[src/rtl/ifetch_queue_if.sv]
// Dispatch-side and instruction-cache-side signals of the instruction fetch queue.
// The queue itself connects through the slave modport.
interface ifetch_queue_if;
    logic        Dispatch_jmp;
    logic [31:0] Dispatch_jmp_addr;
    logic        Dispatch_ren;
    logic [31:0] ifetch_pc_4;
    logic [31:0] ifetch_intruction;
    logic        ifetch_empty;
    logic [31:0] Icache_addr;
    logic        Icache_rd_en;
    logic [31:0] Icache_data;

    modport slave (
        input  Dispatch_jmp,
        input  Dispatch_jmp_addr,
        input  Dispatch_ren,
        input  Icache_data,
        output ifetch_pc_4,
        output ifetch_intruction,
        output ifetch_empty,
        output Icache_addr,
        output Icache_rd_en
    );

    modport master (
        output Dispatch_jmp,
        output Dispatch_jmp_addr,
        output Dispatch_ren,
        output Icache_data,
        input  ifetch_pc_4,
        input  ifetch_intruction,
        input  ifetch_empty,
        input  Icache_addr,
        input  Icache_rd_en
    );
endinterface

[src/rtl/ifetch_queue.sv]
// Instruction fetch queue: owns the fetch PC, streams sequential I-cache reads into a
// circular FIFO of {PC+4, instr}, flushes on jump. Define IFQ_BYPASS_EN for empty-queue bypass.
module ifetch_queue #(
    parameter int          DEPTH    = 4,
    parameter logic [31:0] RESET_PC = 32'h0000_0000
) (
    input  logic          clock,
    input  logic          reset,
    ifetch_queue_if.slave ifq
);

    localparam int PTR_W = (DEPTH > 1) ? $clog2(DEPTH) : 1;
    localparam int CNT_W = PTR_W + 1;
    localparam logic [CNT_W:0] DEPTH_V = (CNT_W + 1)'(DEPTH);

    logic [31:0]      fetchPc_q, fetchPc_d;
    logic [31:0]      inflightPc_q, inflightPc_d;
    logic             inflight_q, inflight_d;
    logic             squash_q, squash_d;
    logic [PTR_W-1:0] rdPtr_q, rdPtr_d;
    logic [PTR_W-1:0] wrPtr_q, wrPtr_d;
    logic [CNT_W-1:0] count_q, count_d;

    logic [31:0] pc4Mem_q   [DEPTH];
    logic [31:0] instrMem_q [DEPTH];

    logic [CNT_W:0] credit;
    logic           reqValid;
    logic           respValid;
    logic [31:0]    respPc4;
    logic           bypassHit;
    logic           writeEn;
    logic           popEn;
    logic           headValid;
    logic [31:0]    headPc4;
    logic [31:0]    headInstr;

    // The in-flight request holds a credit so its response always finds a free slot.
    always_comb begin
        credit    = {1'b0, count_q} + (CNT_W + 1)'(inflight_q);
        reqValid  = !reset && !ifq.Dispatch_jmp && (credit < DEPTH_V);
        respValid = inflight_q && !squash_q && !ifq.Dispatch_jmp;
        respPc4   = inflightPc_q + 32'd4;
`ifdef IFQ_BYPASS_EN
        bypassHit = respValid && (count_q == '0);
`else
        bypassHit = 1'b0;
`endif
        popEn     = ifq.Dispatch_ren && (count_q != '0) && !ifq.Dispatch_jmp;
        writeEn   = respValid && !(bypassHit && ifq.Dispatch_ren);
    end

    always_comb begin
        headValid = 1'b0;
        headPc4   = 32'd0;
        headInstr = 32'd0;
        if (count_q != '0) begin
            headValid = 1'b1;
            headPc4   = pc4Mem_q[rdPtr_q];
            headInstr = instrMem_q[rdPtr_q];
        end
`ifdef IFQ_BYPASS_EN
        else if (bypassHit) begin
            headValid = 1'b1;
            headPc4   = respPc4;
            headInstr = ifq.Icache_data;
        end
`endif
    end

    assign ifq.ifetch_empty      = !headValid;
    assign ifq.ifetch_pc_4       = headPc4;
    assign ifq.ifetch_intruction = headInstr;
    assign ifq.Icache_addr       = fetchPc_q;
    assign ifq.Icache_rd_en      = reqValid;

    always_comb begin
        fetchPc_d    = fetchPc_q;
        inflightPc_d = inflightPc_q;
        inflight_d   = 1'b0;
        squash_d     = 1'b0;
        rdPtr_d      = rdPtr_q;
        wrPtr_d      = wrPtr_q;
        count_d      = count_q;

        if (ifq.Dispatch_jmp) begin
            // A jump wipes the queue; any response still on the bus is dropped.
            fetchPc_d = ifq.Dispatch_jmp_addr & 32'hFFFF_FFFC;
            squash_d  = inflight_q;
            rdPtr_d   = '0;
            wrPtr_d   = '0;
            count_d   = '0;
        end else begin
            if (reqValid) begin
                inflight_d   = 1'b1;
                inflightPc_d = fetchPc_q;
                fetchPc_d    = fetchPc_q + 32'd4;
            end
            if (writeEn) begin
                wrPtr_d = wrPtr_q + PTR_W'(1);
            end
            if (popEn) begin
                rdPtr_d = rdPtr_q + PTR_W'(1);
            end
            case ({writeEn, popEn})
                2'b10:   count_d = count_q + CNT_W'(1);
                2'b01:   count_d = count_q - CNT_W'(1);
                default: count_d = count_q;
            endcase
        end
    end

    always_ff @(posedge clock) begin
        if (reset) begin
            fetchPc_q    <= RESET_PC;
            inflightPc_q <= 32'd0;
            inflight_q   <= 1'b0;
            squash_q     <= 1'b0;
            rdPtr_q      <= '0;
            wrPtr_q      <= '0;
            count_q      <= '0;
        end else begin
            fetchPc_q    <= fetchPc_d;
            inflightPc_q <= inflightPc_d;
            inflight_q   <= inflight_d;
            squash_q     <= squash_d;
            rdPtr_q      <= rdPtr_d;
            wrPtr_q      <= wrPtr_d;
            count_q      <= count_d;
        end
    end

    // Storage needs no reset; entries are only visible while count_q covers them.
    always_ff @(posedge clock) begin
        if (!reset && writeEn) begin
            pc4Mem_q[wrPtr_q]   <= respPc4;
            instrMem_q[wrPtr_q] <= ifq.Icache_data;
        end
    end

endmodule

[src/flat_wrapper.sv]
// flat-port wrapper written by rule: the top's interface ports become plain ports
module ifetch_queue_flat 
#(
    parameter int          DEPTH    = 4,
    parameter logic [31:0] RESET_PC = 32'h0000_0000
)
  (clock, reset, ifq_Dispatch_jmp, ifq_Dispatch_jmp_addr, ifq_Dispatch_ren, ifq_Icache_data, ifq_ifetch_pc_4, ifq_ifetch_intruction, ifq_ifetch_empty, ifq_Icache_addr, ifq_Icache_rd_en);
  ifetch_queue_if ifq_i ();
  input  logic clock;
  input  logic reset;
  input wire logic [$bits(ifq_i.Dispatch_jmp)-1:0] ifq_Dispatch_jmp;
  input wire logic [$bits(ifq_i.Dispatch_jmp_addr)-1:0] ifq_Dispatch_jmp_addr;
  input wire logic [$bits(ifq_i.Dispatch_ren)-1:0] ifq_Dispatch_ren;
  input wire logic [$bits(ifq_i.Icache_data)-1:0] ifq_Icache_data;
  output wire logic [$bits(ifq_i.ifetch_pc_4)-1:0] ifq_ifetch_pc_4;
  output wire logic [$bits(ifq_i.ifetch_intruction)-1:0] ifq_ifetch_intruction;
  output wire logic [$bits(ifq_i.ifetch_empty)-1:0] ifq_ifetch_empty;
  output wire logic [$bits(ifq_i.Icache_addr)-1:0] ifq_Icache_addr;
  output wire logic [$bits(ifq_i.Icache_rd_en)-1:0] ifq_Icache_rd_en;
  assign ifq_i.Dispatch_jmp = ifq_Dispatch_jmp;
  assign ifq_i.Dispatch_jmp_addr = ifq_Dispatch_jmp_addr;
  assign ifq_i.Dispatch_ren = ifq_Dispatch_ren;
  assign ifq_i.Icache_data = ifq_Icache_data;
  assign ifq_ifetch_pc_4 = ifq_i.ifetch_pc_4;
  assign ifq_ifetch_intruction = ifq_i.ifetch_intruction;
  assign ifq_ifetch_empty = ifq_i.ifetch_empty;
  assign ifq_Icache_addr = ifq_i.Icache_addr;
  assign ifq_Icache_rd_en = ifq_i.Icache_rd_en;
  ifetch_queue #(.DEPTH(DEPTH), .RESET_PC(RESET_PC)) u_core (.clock(clock), .reset(reset), .ifq(ifq_i));
endmodule
[config.mk]
export PLATFORM = ihp-sg13g2
export DESIGN_NAME = ifetch_queue_flat
export DESIGN_NICKNAME = d
export VERILOG_FILES = /design/src/rtl/ifetch_queue_if.sv /design/src/rtl/ifetch_queue.sv /design/src/flat_wrapper.sv
export SDC_FILE = /design/constraint.sdc
export NUM_CORES = 1
export LEC_CHECK = 0
export ABC_AREA = 1
export BUFFER_PORTS_ARGS = -buffer_cell sg13g2_buf_2
export CORE_MARGIN = 22
export CORE_UTILIZATION = 45
export CTS_BUF_LIST = sg13g2_buf_4
export DETAILED_ROUTE_END_ITERATION = 10
export MAX_ROUTING_LAYER = Metal4
export PLACE_DENSITY = 0.65
export SYNTH_ARGS = -nofsm -noshare
export SYNTH_HDL_FRONTEND = slang
export SYNTH_SLANG_ARGS = --single-unit
[constraint.sdc]
create_clock -name clock -period 6.95 [get_ports clock]
set_clock_uncertainty 0.15 [all_clocks]
set_input_delay 1.0425 -clock clock [delete_from_list [all_inputs] [get_ports clock]]
set_output_delay 1.0425 -clock clock [all_outputs]
set_load 0.05 [all_outputs]
### Word-level counts from Yosys, hierarchy flattened

Memories as Yosys holds them, arrays and structs flattened. A register that Yosys moved wholly into a read port is not among the register bits.
Index checks and enable logic that the tools add are counted.

* reduce and logical (&&, ||, !) cells: 17
* equality and inequality tests: 2
* add/subtract/negate cells: 7
* magnitude comparators: 1
* muxes and demuxes: 13
* bitwise logic cells: 1

Operator list (number)
* $mux 32: 4
* $add 32x3->32 const B: 2
* $mux 2: 4
* $logic_and 1x1->1: 7
* $pmux 3 s2: 1
* $add 2x1->2 const B: 2
* $add 3x1->4: 1
* $logic_not 1->1: 4
* $lt 4x3->1 const B: 1
* $mux 1: 4
* $reduce_bool 2->1: 2
* $reduce_or 2->1: 2
* $add 3x1->3 const B: 1
* $reduce_bool 3->1: 1
* $sub 3x1->3 const B: 1
* $eq 2x1->1 const B: 1
* $eq 2x2->1 const B: 1
* $reduce_and 2->1: 1
* $not 1->1: 1

* flip-flop bits (word level): 73
* input bits: 68
* output and inout bits: 98
* logic and storage cells: 51
* bits in writable memories: 256
* memories: 2

Memory list
* u_core.instrMem_q: words 4, width 32, read ports 1, clocked after Yosys merged registers in 1, wr ports 1, RTL line ifetch_queue.sv:25 `logic [31:0] instrMem_q [DEPTH];`
* u_core.pc4Mem_q: words 4, width 32, read ports 1, clocked after Yosys merged registers in 1, wr ports 1, RTL line ifetch_queue.sv:24 `logic [31:0] pc4Mem_q [DEPTH];`

### Logic depth before layout (Yosys ltp)

Gate-level depths: netlist of run 1.

* depth in word-level cells: 6
* gate-level depth with buffers: 23
* mapped depth without buffers: 21

### Least setup slack after synthesis of run 1

OpenSTA, ideal clock, no wires.

* path kind: input to output
* from: input ifq_Dispatch_jmp
* to: output ifq_Icache_rd_en
* data required time: 5.758 ns
* path buffers: 2
* setup slack: 3.771 ns
* stages on the path: 7
* arrival time: 1.987 ns
* cells stage by stage: buf_1 nor2_1 inv_1 nor2_1 nand2_1 inv_1 buf_1

* cells in the longest elaborated chain, start to end: 3

Ends and longest elaborated chain
* start, declared: RTL line flat_wrapper.sv:11 `input wire logic [$bits(ifq_i.Dispatch_jmp)-1:0] ifq_Dispatch_jmp;`
* $logic_not 1->1: RTL line ifetch_queue.sv:41 `reqValid = !reset && !ifq.Dispatch_jmp && (credit < DEPTH_V);`
* $logic_and 1x1->1 (2 in series): RTL line ifetch_queue.sv:41
* end, declared: RTL line flat_wrapper.sv:19 `output wire logic [$bits(ifq_i.Icache_rd_en)-1:0] ifq_Icache_rd_en;`

No other way between the ends.

==> flow_summary.ini, run 1 <==
[die]
die_h_microns = 294
start_util_pct = 45.8
std_cell_rows = 65
tap_cells = 0
die_w_microns = 294
ioPinCount = 166
dieArea_sq_um = 86400
core_sq_um = 61300

[flow_run]
maxCapViolCount = 0

[cts]
clk_pin_slew_ns = 0.04
cts-hold-fix-buffers = 0
clk_latency_ns = 0.42
cts_resized = 0
cts_setup_buffers = 0
cts_max_path_buffers = 3
cts_tree = built
htreeDepth = 4
cts_buffers = 75
clock-sinks = 319
clockRootBuffer = buf_4

[setup_path]
crit_top_cell = buf_1
r2r_setup_slack_ns = 3.81
r2r_start = u_core.inflightPc_q[2]$_SDFFE_PP0P_
r2r_end = u_core.pc4Mem_q[3][30]$_DFFE_PP_
critPathSlowestCell = dfrbpq_1
path_buf_inv = 8
critPathMaxFanout = 8
cp.required_ns = 5.76
end_kind = output pin
cp-start-kind = flip-flop
path_cells = inv_1, buf_1, buf_1, buf_1, buf_1, buf_1, buf_1, a21oi_1, o21ai_1, a21oi_1, buf_2
critical_path_class = reg2out
critPathTopFamily = buffers and inverters
reg2reg_depth = 20
crit_arrival_ns = 2.45
max_stage_delay_ns = 0.26

[timing]
min_period_ns = 3.64
max_freq_mhz = 275
timing.hold.ws_ns = 0.139
relSlewSlack_pct = 85.9
drv_slew = 0
rsz0062_at_grt = no
tns_ns = 0
min_period_over_period_pct = 52.4
hold_viol_final = 0
tightest_slew_ns = 0.353
setup_viol_count_final = 0
drv_fanout = 1

[grt]
first_global_vias = 13524
grt.total_usage_pct = 10.9
grt_max_degree = 17
antenna_found_initial = 0
grt_pass1_wl_mm = 82.7
overflow = 0

[synthesis]
synth.yosys.seq_area_share_pct = 55.6
syn_area_per_cell_sq_um = 15.7
syn_area_sq_um = 28100
yosysWarnings = 1
synth_top_cell_area_share_pct = 55.6
synthCells = 1793
synthTopCellsByArea = dfrbpq_1, o21ai_1, a21oi_1
yosys_register_bits = 319
synth_top_cell_by_area = dfrbpq_1
synth.distinct_cells = 31

[pwr]
p_leak_nw = 1860
ir_worst_vdd_mv = 2.84
internal_power_mw = 3.18
p_switching_mw = 0.682
combPwrFrac_pct = 7.4
clockPowerShare_pct = 23.5
seqPwrFrac_pct = 69.2
swShare_pct = 17.6
p_per_area_nw_per_um2 = 115

[min_path]
whs_path_depth = 2
min_from = u_core.instrMem_q[0][6]$_DFFE_PP_
min_path_type = reg2reg
hold_path_end = u_core.instrMem_q[0][6]$_DFFE_PP_

[cells_and_area]
insertedDiodeCount = 0
fin_area_sq_um = 33500
syn2layout_area_growth_pct = 19.1
layout-drive-gt1-share_pct = 11.3
postLayoutCoreUtil_pct = 54.6
final_nets = 2456

[drt]
ant_nets = 0
route.metal4.wl_microns = 616
drc_errors = 0
route.metal3.wl_mm = 24.3
vias_per_cell = 5.27
drt-total-wl_mm = 52.0
wl_per_cell_microns = 21.5
drt-pass1-iter-count = 4
wl_metal2_mm = 27.1
drt_iter0_drc = 559
vias = 12769

[placement]
io_buffers = 159
gp_congestion = 0.662
place_area_sq_um = 32100
dp_hpwl_mm = 40.4

[status]
violations = fanout limit
outcome = complete, but fails checks
-- cell families (layout without fill, tap and decap cells) --
logic type,after synthesis,in the layout,share of synthesized area (%)
AOI/OAI and AO/OA,562,562,18.4
other,2,323,0.0516
buffers and inverters,316,625,7.12
xor gates and xnor gates,27,27,1.39
muxes,22,22,1.42
and+or+nand+nor,545,545,16.1
DFF,319,319,55.6
-- synth_stat cells --
| library cell | n |
|---|---|
| inv_4 | 1 |
| a22oi_1 | 28 |
| o21ai_1 | 268 |
| or2_1 | 1 |
| xor2_1 | 3 |
| nor3_1 | 11 |
| tielo | 1 |
| buf_8 | 2 |
| nand2_1 | 211 |
| a221oi_1 | 2 |
| nand2b_1 | 112 |
| nor3_2 | 9 |
| nor2b_2 | 1 |
| nor2_2 | 4 |
| inv_1 | 185 |
| nand2b_2 | 2 |
| mux2_1 | 22 |
| tiehi | 1 |
| a21oi_1 | 263 |
| and2_1 | 3 |
| dfrbpq_1 | 319 |
| a21oi_2 | 1 |
| nor2_1 | 96 |
| nand2_2 | 9 |
| xnor2_1 | 24 |
| nor2b_1 | 2 |
| nand3b_1 | 2 |
| nand3_1 | 74 |
| nand4_1 | 8 |
| buf_4 | 1 |
| buf_1 | 127 |
-- sequential cells by signal, summed over array words and instances (netlist names), named ones only --
register                flops
u_core.squash_q             1
u_core.inflight_q           1
u_core.wrPtr_q              2
u_core.rdPtr_q              2
u_core.instrMem_q         128
u_core.pc4Mem_q           120
u_core.ifq.Icache_addr     30
u_core.count_q              3
u_core.inflightPc_q        30
-- layout by cell type (no fill, tap or decap) --
master / Yosys / final
dfrbpq_1: 319 / 319
tiehi: 1 / 319
o21ai_1: 268 / 268
a21oi_1: 263 / 263
nand2_1: 211 / 211
inv_1: 185 / 208
buf_1: 127 / 168
buf_2: 0 / 159
nand2b_1: 112 / 112
nor2_1: 96 / 96
buf_4: 1 / 81
nand3_1: 74 / 74
a22oi_1: 28 / 28
xnor2_1: 24 / 24
mux2_1: 22 / 22
nor3_1: 11 / 11
nand2_2: 9 / 9
nor3_2: 9 / 9
nand4_1: 8 / 8
inv_2: 0 / 7
nor2_2: 4 / 4
tielo: 1 / 4
and2_1: 3 / 3
xor2_1: 3 / 3
nor2b_1: 2 / 2
nand3b_1: 2 / 2
a221oi_1: 2 / 2
inv_4: 1 / 2
nand2b_2: 2 / 2
nor2b_2: 1 / 1
or2_1: 1 / 1
a21oi_2: 1 / 1
-- worst min-delay path: stages (launching register included) --
cell      delay [ns]
dfrbpq_1        0.18
nand2_1         0.04
o21ai_1         0.04
-- power by group through the flow --
stage | registers [mW] | clock network [mW] | logic [mW]
2_1_floorplan | 2.71 | 0 | 0.198
3_3_place_gp | 2.70 | 0 | 0.278
3_5_place_dp | 2.70 | 0 | 0.284
4_1_cts | 2.67 | 0.924 | 0.286
5_1_grt | 2.68 | 1.00 | 0.324
6_report | 2.67 | 0.907 | 0.286
-- layer usage --
| layer | global-route usage, % | vias up | share of wire, % |
|---|---|---|---|
| Metal3 | 13.5 | 119 | 47 |
| Metal1 | - | 7064 | - |
| Metal5 | - | - | 0 |
| Metal2 | 18.4 | 5586 | 52 |
| Metal4 | 0 | 0 | 1.2 |
-- metrics by stage --
stage	total power, mW	worst slack [ns]	instances
floorplan	2.91	3.77	2114
global placement	2.98	3.76	2311
detailed placement	2.99	3.73	2311
CTS	3.88	3.26	2423
global route	4.00	3.01	2423
finish	3.87	3.31	2423
-- cell type report --
type | instances | area (sq um)
clock buffers | 81 | 1180
clock inverters | 31 | 187
fillers | 3546 | 27800
inverters | 186 | 1020
multi-input cells | 1156 | 10500
flip-flops and latches | 319 | 15600
tie cells | 323 | 2340
repair buffers | 327 | 2660
-- worst max-delay path by stage --
stage,startpoint,cells past startpoint,end,slack [ns]
final,flip-flop,11,ifq_ifetch_intruction[10],3.31
after global routing,flip-flop,11,ifq_ifetch_intruction[10],3.01
after CTS,flip-flop,11,ifq_ifetch_intruction[10],3.26
after detailed placement,ifq_Dispatch_jmp,12,u_core.instrMem_q[3][5]$_DFFE_PP_,3.73
after global placement,reset,7,ifq_Icache_rd_en,3.76
after floorplan,ifq_Dispatch_jmp,7,ifq_Icache_rd_en,3.77
(Power assumes the default switching activity.)
==> inputs of run 2 (changes only) <==
clock period = 3.7 ns   (was 6.95 ns; I/O delays follow)
==> run 2 against run 1 <==
  * The run still ends with fanout limit unresolved
  * Power rose by 87%
  * Via count decreased by 0.16%
  * Clock-buffer cell count unchanged
  * Routed wire length increased by 0.89%
  * Design area decreased by 0.11%
  * Register-to-register slack got worse by 3.2 ns
  * Global-route usage increased by 0.094 points
  * Combinational power is 89% higher
  * Flip-flop and latch count is the same
  * Setup slack got worse by 2.7 ns
  * Sequential power up 88%
  * First-iteration DRC count down 16%
==> flow_summary.ini, run 2 (synthesis results as in run 1) <==
[die]
ioPinCount = 166
die_h_microns = 294
std_cell_rows = 65
core_sq_um = 61300
die_w_microns = 294
dieArea_sq_um = 86400
tap_cells = 0
start_util_pct = 45.8

[setup_path]
crit_arrival_ns = 3.20
end_kind = flip-flop
path_cells = nand2_2, nor2_2, nand2_2, nor2_2, nand2_1, nor2_2, nand2_2, nor3_2, nand2_2, nor2_2, nand2_2, nor3_2, nand4_1, nor3_2, nand4_1, nor3_2, nand2_1, xnor2_1, nand2_1, o21ai_1
critPathMaxFanout = 7
critical_path_class = reg2reg
crit_top_cell = nand2_2
cp-start-kind = flip-flop
max_stage_delay_ns = 0.34
reg2reg_depth = 20
cp.required_ns = 3.84
critPathSlowestCell = nand4_1

[timing]
setup_ws_ns = 0.634
timing.hold.ws_ns = 0.137
relSlewSlack_pct = 85.0
drv_fanout = 1
setup_viol_count_final = 0
drv_slew = 0
max_freq_mhz = 326
tns_ns = 0
min_period_over_period_pct = 82.9
hold_viol_final = 0
min_period_ns = 3.07
tightest_slew_ns = 0.377
rsz0062_at_grt = no

[cells_and_area]
fin_cells = 2417
largest_reg_flops = 128
top_regs = u_core.instrMem_q x128, u_core.pc4Mem_q x120
insertedDiodeCount = 0
syn2layout_area_growth_pct = 19.0
fin_area_sq_um = 33400
mostFrequentLayoutCells = dfrbpq_1, tiehi, o21ai_1, a21oi_1, nand2_1
final_nets = 2460
regMostFlops = u_core.instrMem_q
postLayoutCoreUtil_pct = 54.5
layout-drive-gt1-share_pct = 11.3

[status]
violations = fanout limit
outcome = complete, but fails checks

[cts]
cts_tree = built
cts-hold-fix-buffers = 0
clk_latency_ns = 0.43
cts_max_path_buffers = 3
clk_pin_slew_ns = 0.04
cts_resized = 0
htreeDepth = 4
cts_setup_buffers = 0
clock-sinks = 319
clockRootBuffer = buf_4
cts_buffers = 76

[pwr]
ir_worst_vdd_mv = 2.14
p_leak_nw = 1870
p_per_area_nw_per_um2 = 216
design_power_total_mw = 7.22

[grt]
first_global_vias = 13571
overflow = 0
antenna_found_initial = 0
grt_max_degree = 17
grt.total_usage_pct = 11.0
grt_pass1_wl_mm = 83.0

[flow_run]
maxCapViolCount = 0

[min_path]
whs_path_depth = 2
min_path_type = reg2reg

[placement]
dp_hpwl_mm = 41.0
io_buffers = 159
gp_congestion = 0.669
dp_cells = 2314
place_ws_ns = 0.617
place_area_sq_um = 32100

[drt]
drt_iter0_drc = 471
vias_per_cell = 5.27
drc_errors = 0
ant_nets = 0
drt-pass1-iter-count = 4
wl_per_cell_microns = 21.7
vias = 12748
drt-total-wl_mm = 52.5
[run 2: final timing paths]
path                                        end  slack (ns)                           startpoint
min          u_core.instrMem_q[1][28]$_DFFE_PP_        0.14   u_core.instrMem_q[1][28]$_DFFE_PP_
min reg2reg  u_core.instrMem_q[1][28]$_DFFE_PP_        0.14   u_core.instrMem_q[1][28]$_DFFE_PP_
max            u_core.pc4Mem_q[2][30]$_DFFE_PP_        0.63  u_core.inflightPc_q[2]$_SDFFE_PP0P_
max reg2reg    u_core.pc4Mem_q[2][30]$_DFFE_PP_        0.63  u_core.inflightPc_q[2]$_SDFFE_PP0P_
[run 2: final cells by class]
class	count	area (sq um)
fillers	3519	27900
flip-flops and latches	319	15600
multi-input cells	1156	10500
repair buffers	330	2690
tie cells	323	2340
clock buffers	81	1180
inverters	186	1020
clock inverters	22	123
[run 2: power by group]
part           internal (mW)  switching (mW)
logic                  0.209           0.332
registers               4.94          0.0856
clock network          0.820           0.837
[run 2: critical path, delay by kind of cell, from the launching register on]
kind / cells / cell delay, ns
simple gates: 18 / 2.24
compound gates: 1 / 0.05
flops: 1 / 0.30
xor+xnor: 1 / 0.18
[run 2: layer usage]
metal	part of all wire, %	vias to the layer above	GRT usage (%)	routed length [microns]
Metal1	-	7071	-	-
Metal2	51	5554	18.4	27000
Metal3	48	123	13.7	24900
Metal4	1.1	0	0	585
Metal5	0	-	-	0
==> inputs of run 3 (changes only) <==
clock period = 2.9 ns   (was 3.7 ns; I/O delays follow)
==> run 3 against run 2 <==
  * The flow still finishes with violations (fanout limit)
  * Utilization grew 0.43 points
  * Clock-buffer cell count stayed put
  * Routed wire length grew 1.8%
  * Register-to-register slack got worse by 0.40 ns
  * Clock power rose by 30%
  * Sequential share of layout area shrank 0.36 points
  * Critical path depth is 3 higher
  * Largest cell class unchanged
  * Largest power group unchanged
==> flow_summary.ini, run 3 (synthesis results as in run 1) <==
[status]
outcome = complete, but fails checks
violations = fanout limit

[drt]
drt_iter0_drc = 460
drt-total-wl_mm = 53.4
route.metal4.wl_microns = 606
drt-pass1-iter-count = 4
route.metal3.wl_mm = 25.0
vias = 12880
drc_errors = 0
wl_per_cell_microns = 21.8
ant_nets = 0
wl_metal2_mm = 27.8
vias_per_cell = 5.26

[placement]
io_buffers = 159
dp_hpwl_mm = 41.6
gp_congestion = 0.665

[min_path]
min_from = ifq_Icache_data[5]
min_path_type = in2reg

[grt]
first_global_vias = 13641
grt.total_usage_pct = 11.2
antenna_found_initial = 0
grt_max_degree = 17
grt_pass1_wl_mm = 84.4
overflow = 0

[die]
std_cell_rows = 65
dieArea_sq_um = 86400
die_w_microns = 294
start_util_pct = 45.8
core_sq_um = 61300
tap_cells = 0
die_h_microns = 294
ioPinCount = 166

[timing]
drv_fanout = 1
tns_ns = 0
hold_viol_final = 0
drv_slew = 0
setup_viol_count_final = 0
min_period_over_period_pct = 92.0
max_freq_mhz = 375
tightest_slew_ns = 0.363
rsz0062_at_grt = no
relSlewSlack_pct = 85.5
min_period_ns = 2.67

[cts]
clk_latency_ns = 0.44
cts_max_path_buffers = 3
clk_pin_slew_ns = 0.05
cts_tree = built
cts_buffers = 76
clockRootBuffer = buf_4
clock-sinks = 319
htreeDepth = 4

[cells_and_area]
layout-drive-gt1-share_pct = 11.7
regMostFlops = u_core.instrMem_q
insertedDiodeCount = 0
layout_commonest_cell = tiehi
mostFrequentLayoutCells = tiehi, dfrbpq_1, o21ai_1, a21oi_1, nand2_1
top_regs = u_core.instrMem_q x128, u_core.pc4Mem_q x120
final_nets = 2487
syn2layout_area_growth_pct = 19.9
postLayoutCoreUtil_pct = 55.0
largest_reg_flops = 128

[setup_path]
crit_top_cell = nand2_2
cp-start-kind = flip-flop
cp-startpoint = u_core.inflightPc_q[3]$_SDFFE_PP0P_
path_buf_inv = 2
path_cells = nand2_2, nor2_2, nand2_2, nor2_2, nand2_2, nor2_2, nand2_2, nor3_2, nand2_2, nor2_2, nand2_2, nor3_2, nand4_1, buf_2, nor3_2, nand4_1, nor3_2, buf_2, nand3_1, nand2_1, nand2_2, nand2_1, nand2_1
end_kind = flip-flop
cp.required_ns = 3.06
max_stage_delay_ns = 0.25
critPathTopFamily = simple AND/OR/NAND/NOR gates
crit_arrival_ns = 2.83
critPathMaxFanout = 4
critical_path_class = reg2reg
r2r_start = u_core.inflightPc_q[3]$_SDFFE_PP0P_
critPathSlowestCell = nand4_1

[pwr]
ir_worst_vdd_mv = 2.51
p_leak_nw = 1860
p_per_area_nw_per_um2 = 275

[flow_run]
maxCapViolCount = 0
==> run 3: cell types whose count changed in the layout (fill, tap and decap cells not counted) <==
cell	before	now
inv_2	2	7
dfrbpq_2	0	1
nand2_2	9	10
inv_1	205	206
buf_2	162	170
buf_1	168	186
dfrbpq_1	319	318
dlygate4sd3_1	0	1
nand2_1	211	210
==> run 3: area by class of cell <==
type	count	area (sq um)
fill	3504	27600
inverter	186	1020
timing repair buffer	357	2910
clock inverter	28	165
sequential	319	15600
tie	323	2340
multi-input combinational	1156	10500
clock buffer	81	1180
==> run 3: tightest hold or removal path, cell delays in order <==
cell and delay [ns]:
buf_2 0.06, inv_1 0.07, o21ai_1 0.07
==> run 3: stage by stage <==
stage,setup slack (ns),cells,hold WS [ns],total power [mW],area [sq um]
2_1_floorplan,0.361,2114,0.116,6.96,30400
3_3_place_gp,0.188,2332,0.125,7.15,32300
3_5_place_dp,0.0935,2332,0.128,7.17,32300
4_1_cts,0.0711,2441,0.00227,9.29,33600
5_1_grt,0.0167,2450,0.0184,9.59,33700
6_report,0.233,2450,0.0841,9.26,33700
==> run 3: power by group <==
| part | switching (mW) | internal [mW] |
|---|---|---|
| Sequential | 0.110 | 6.30 |
| Clock | 1.10 | 1.06 |
| Combinational | 0.427 | 0.268 |
==> run 3: what timing repair did <==
| action | in CTS | in global routing |
|---|---|---|
| setup buffers | 0 | 8 |
| setup endpoints to repair | 0 | 20 |
| gates resized for setup | 0 | 3 |
| hold endpoints to repair | 0 | 1 |
| hold buffers | 0 | 1 |
==> run 3: worst paths after layout <==
kind	to	slack (ns)	cells past startpoint
min	u_core.instrMem_q[0][5]$_DFFE_PP_	0.08	3
max	u_core.pc4Mem_q[3][31]$_DFFE_PP_	0.23	23
max reg2reg	u_core.pc4Mem_q[3][31]$_DFFE_PP_	0.23	23
min reg2reg	u_core.instrMem_q[1][22]$_DFFE_PP_	0.14	2
==> run 3: layer usage <==
metal	share of wire, %	up-vias	global-route usage [%]
Metal1	-	7135	-
Metal2	52	5629	19.1
Metal3	47	116	13.8
Metal4	1.1	0	0
Metal5	0	-	-
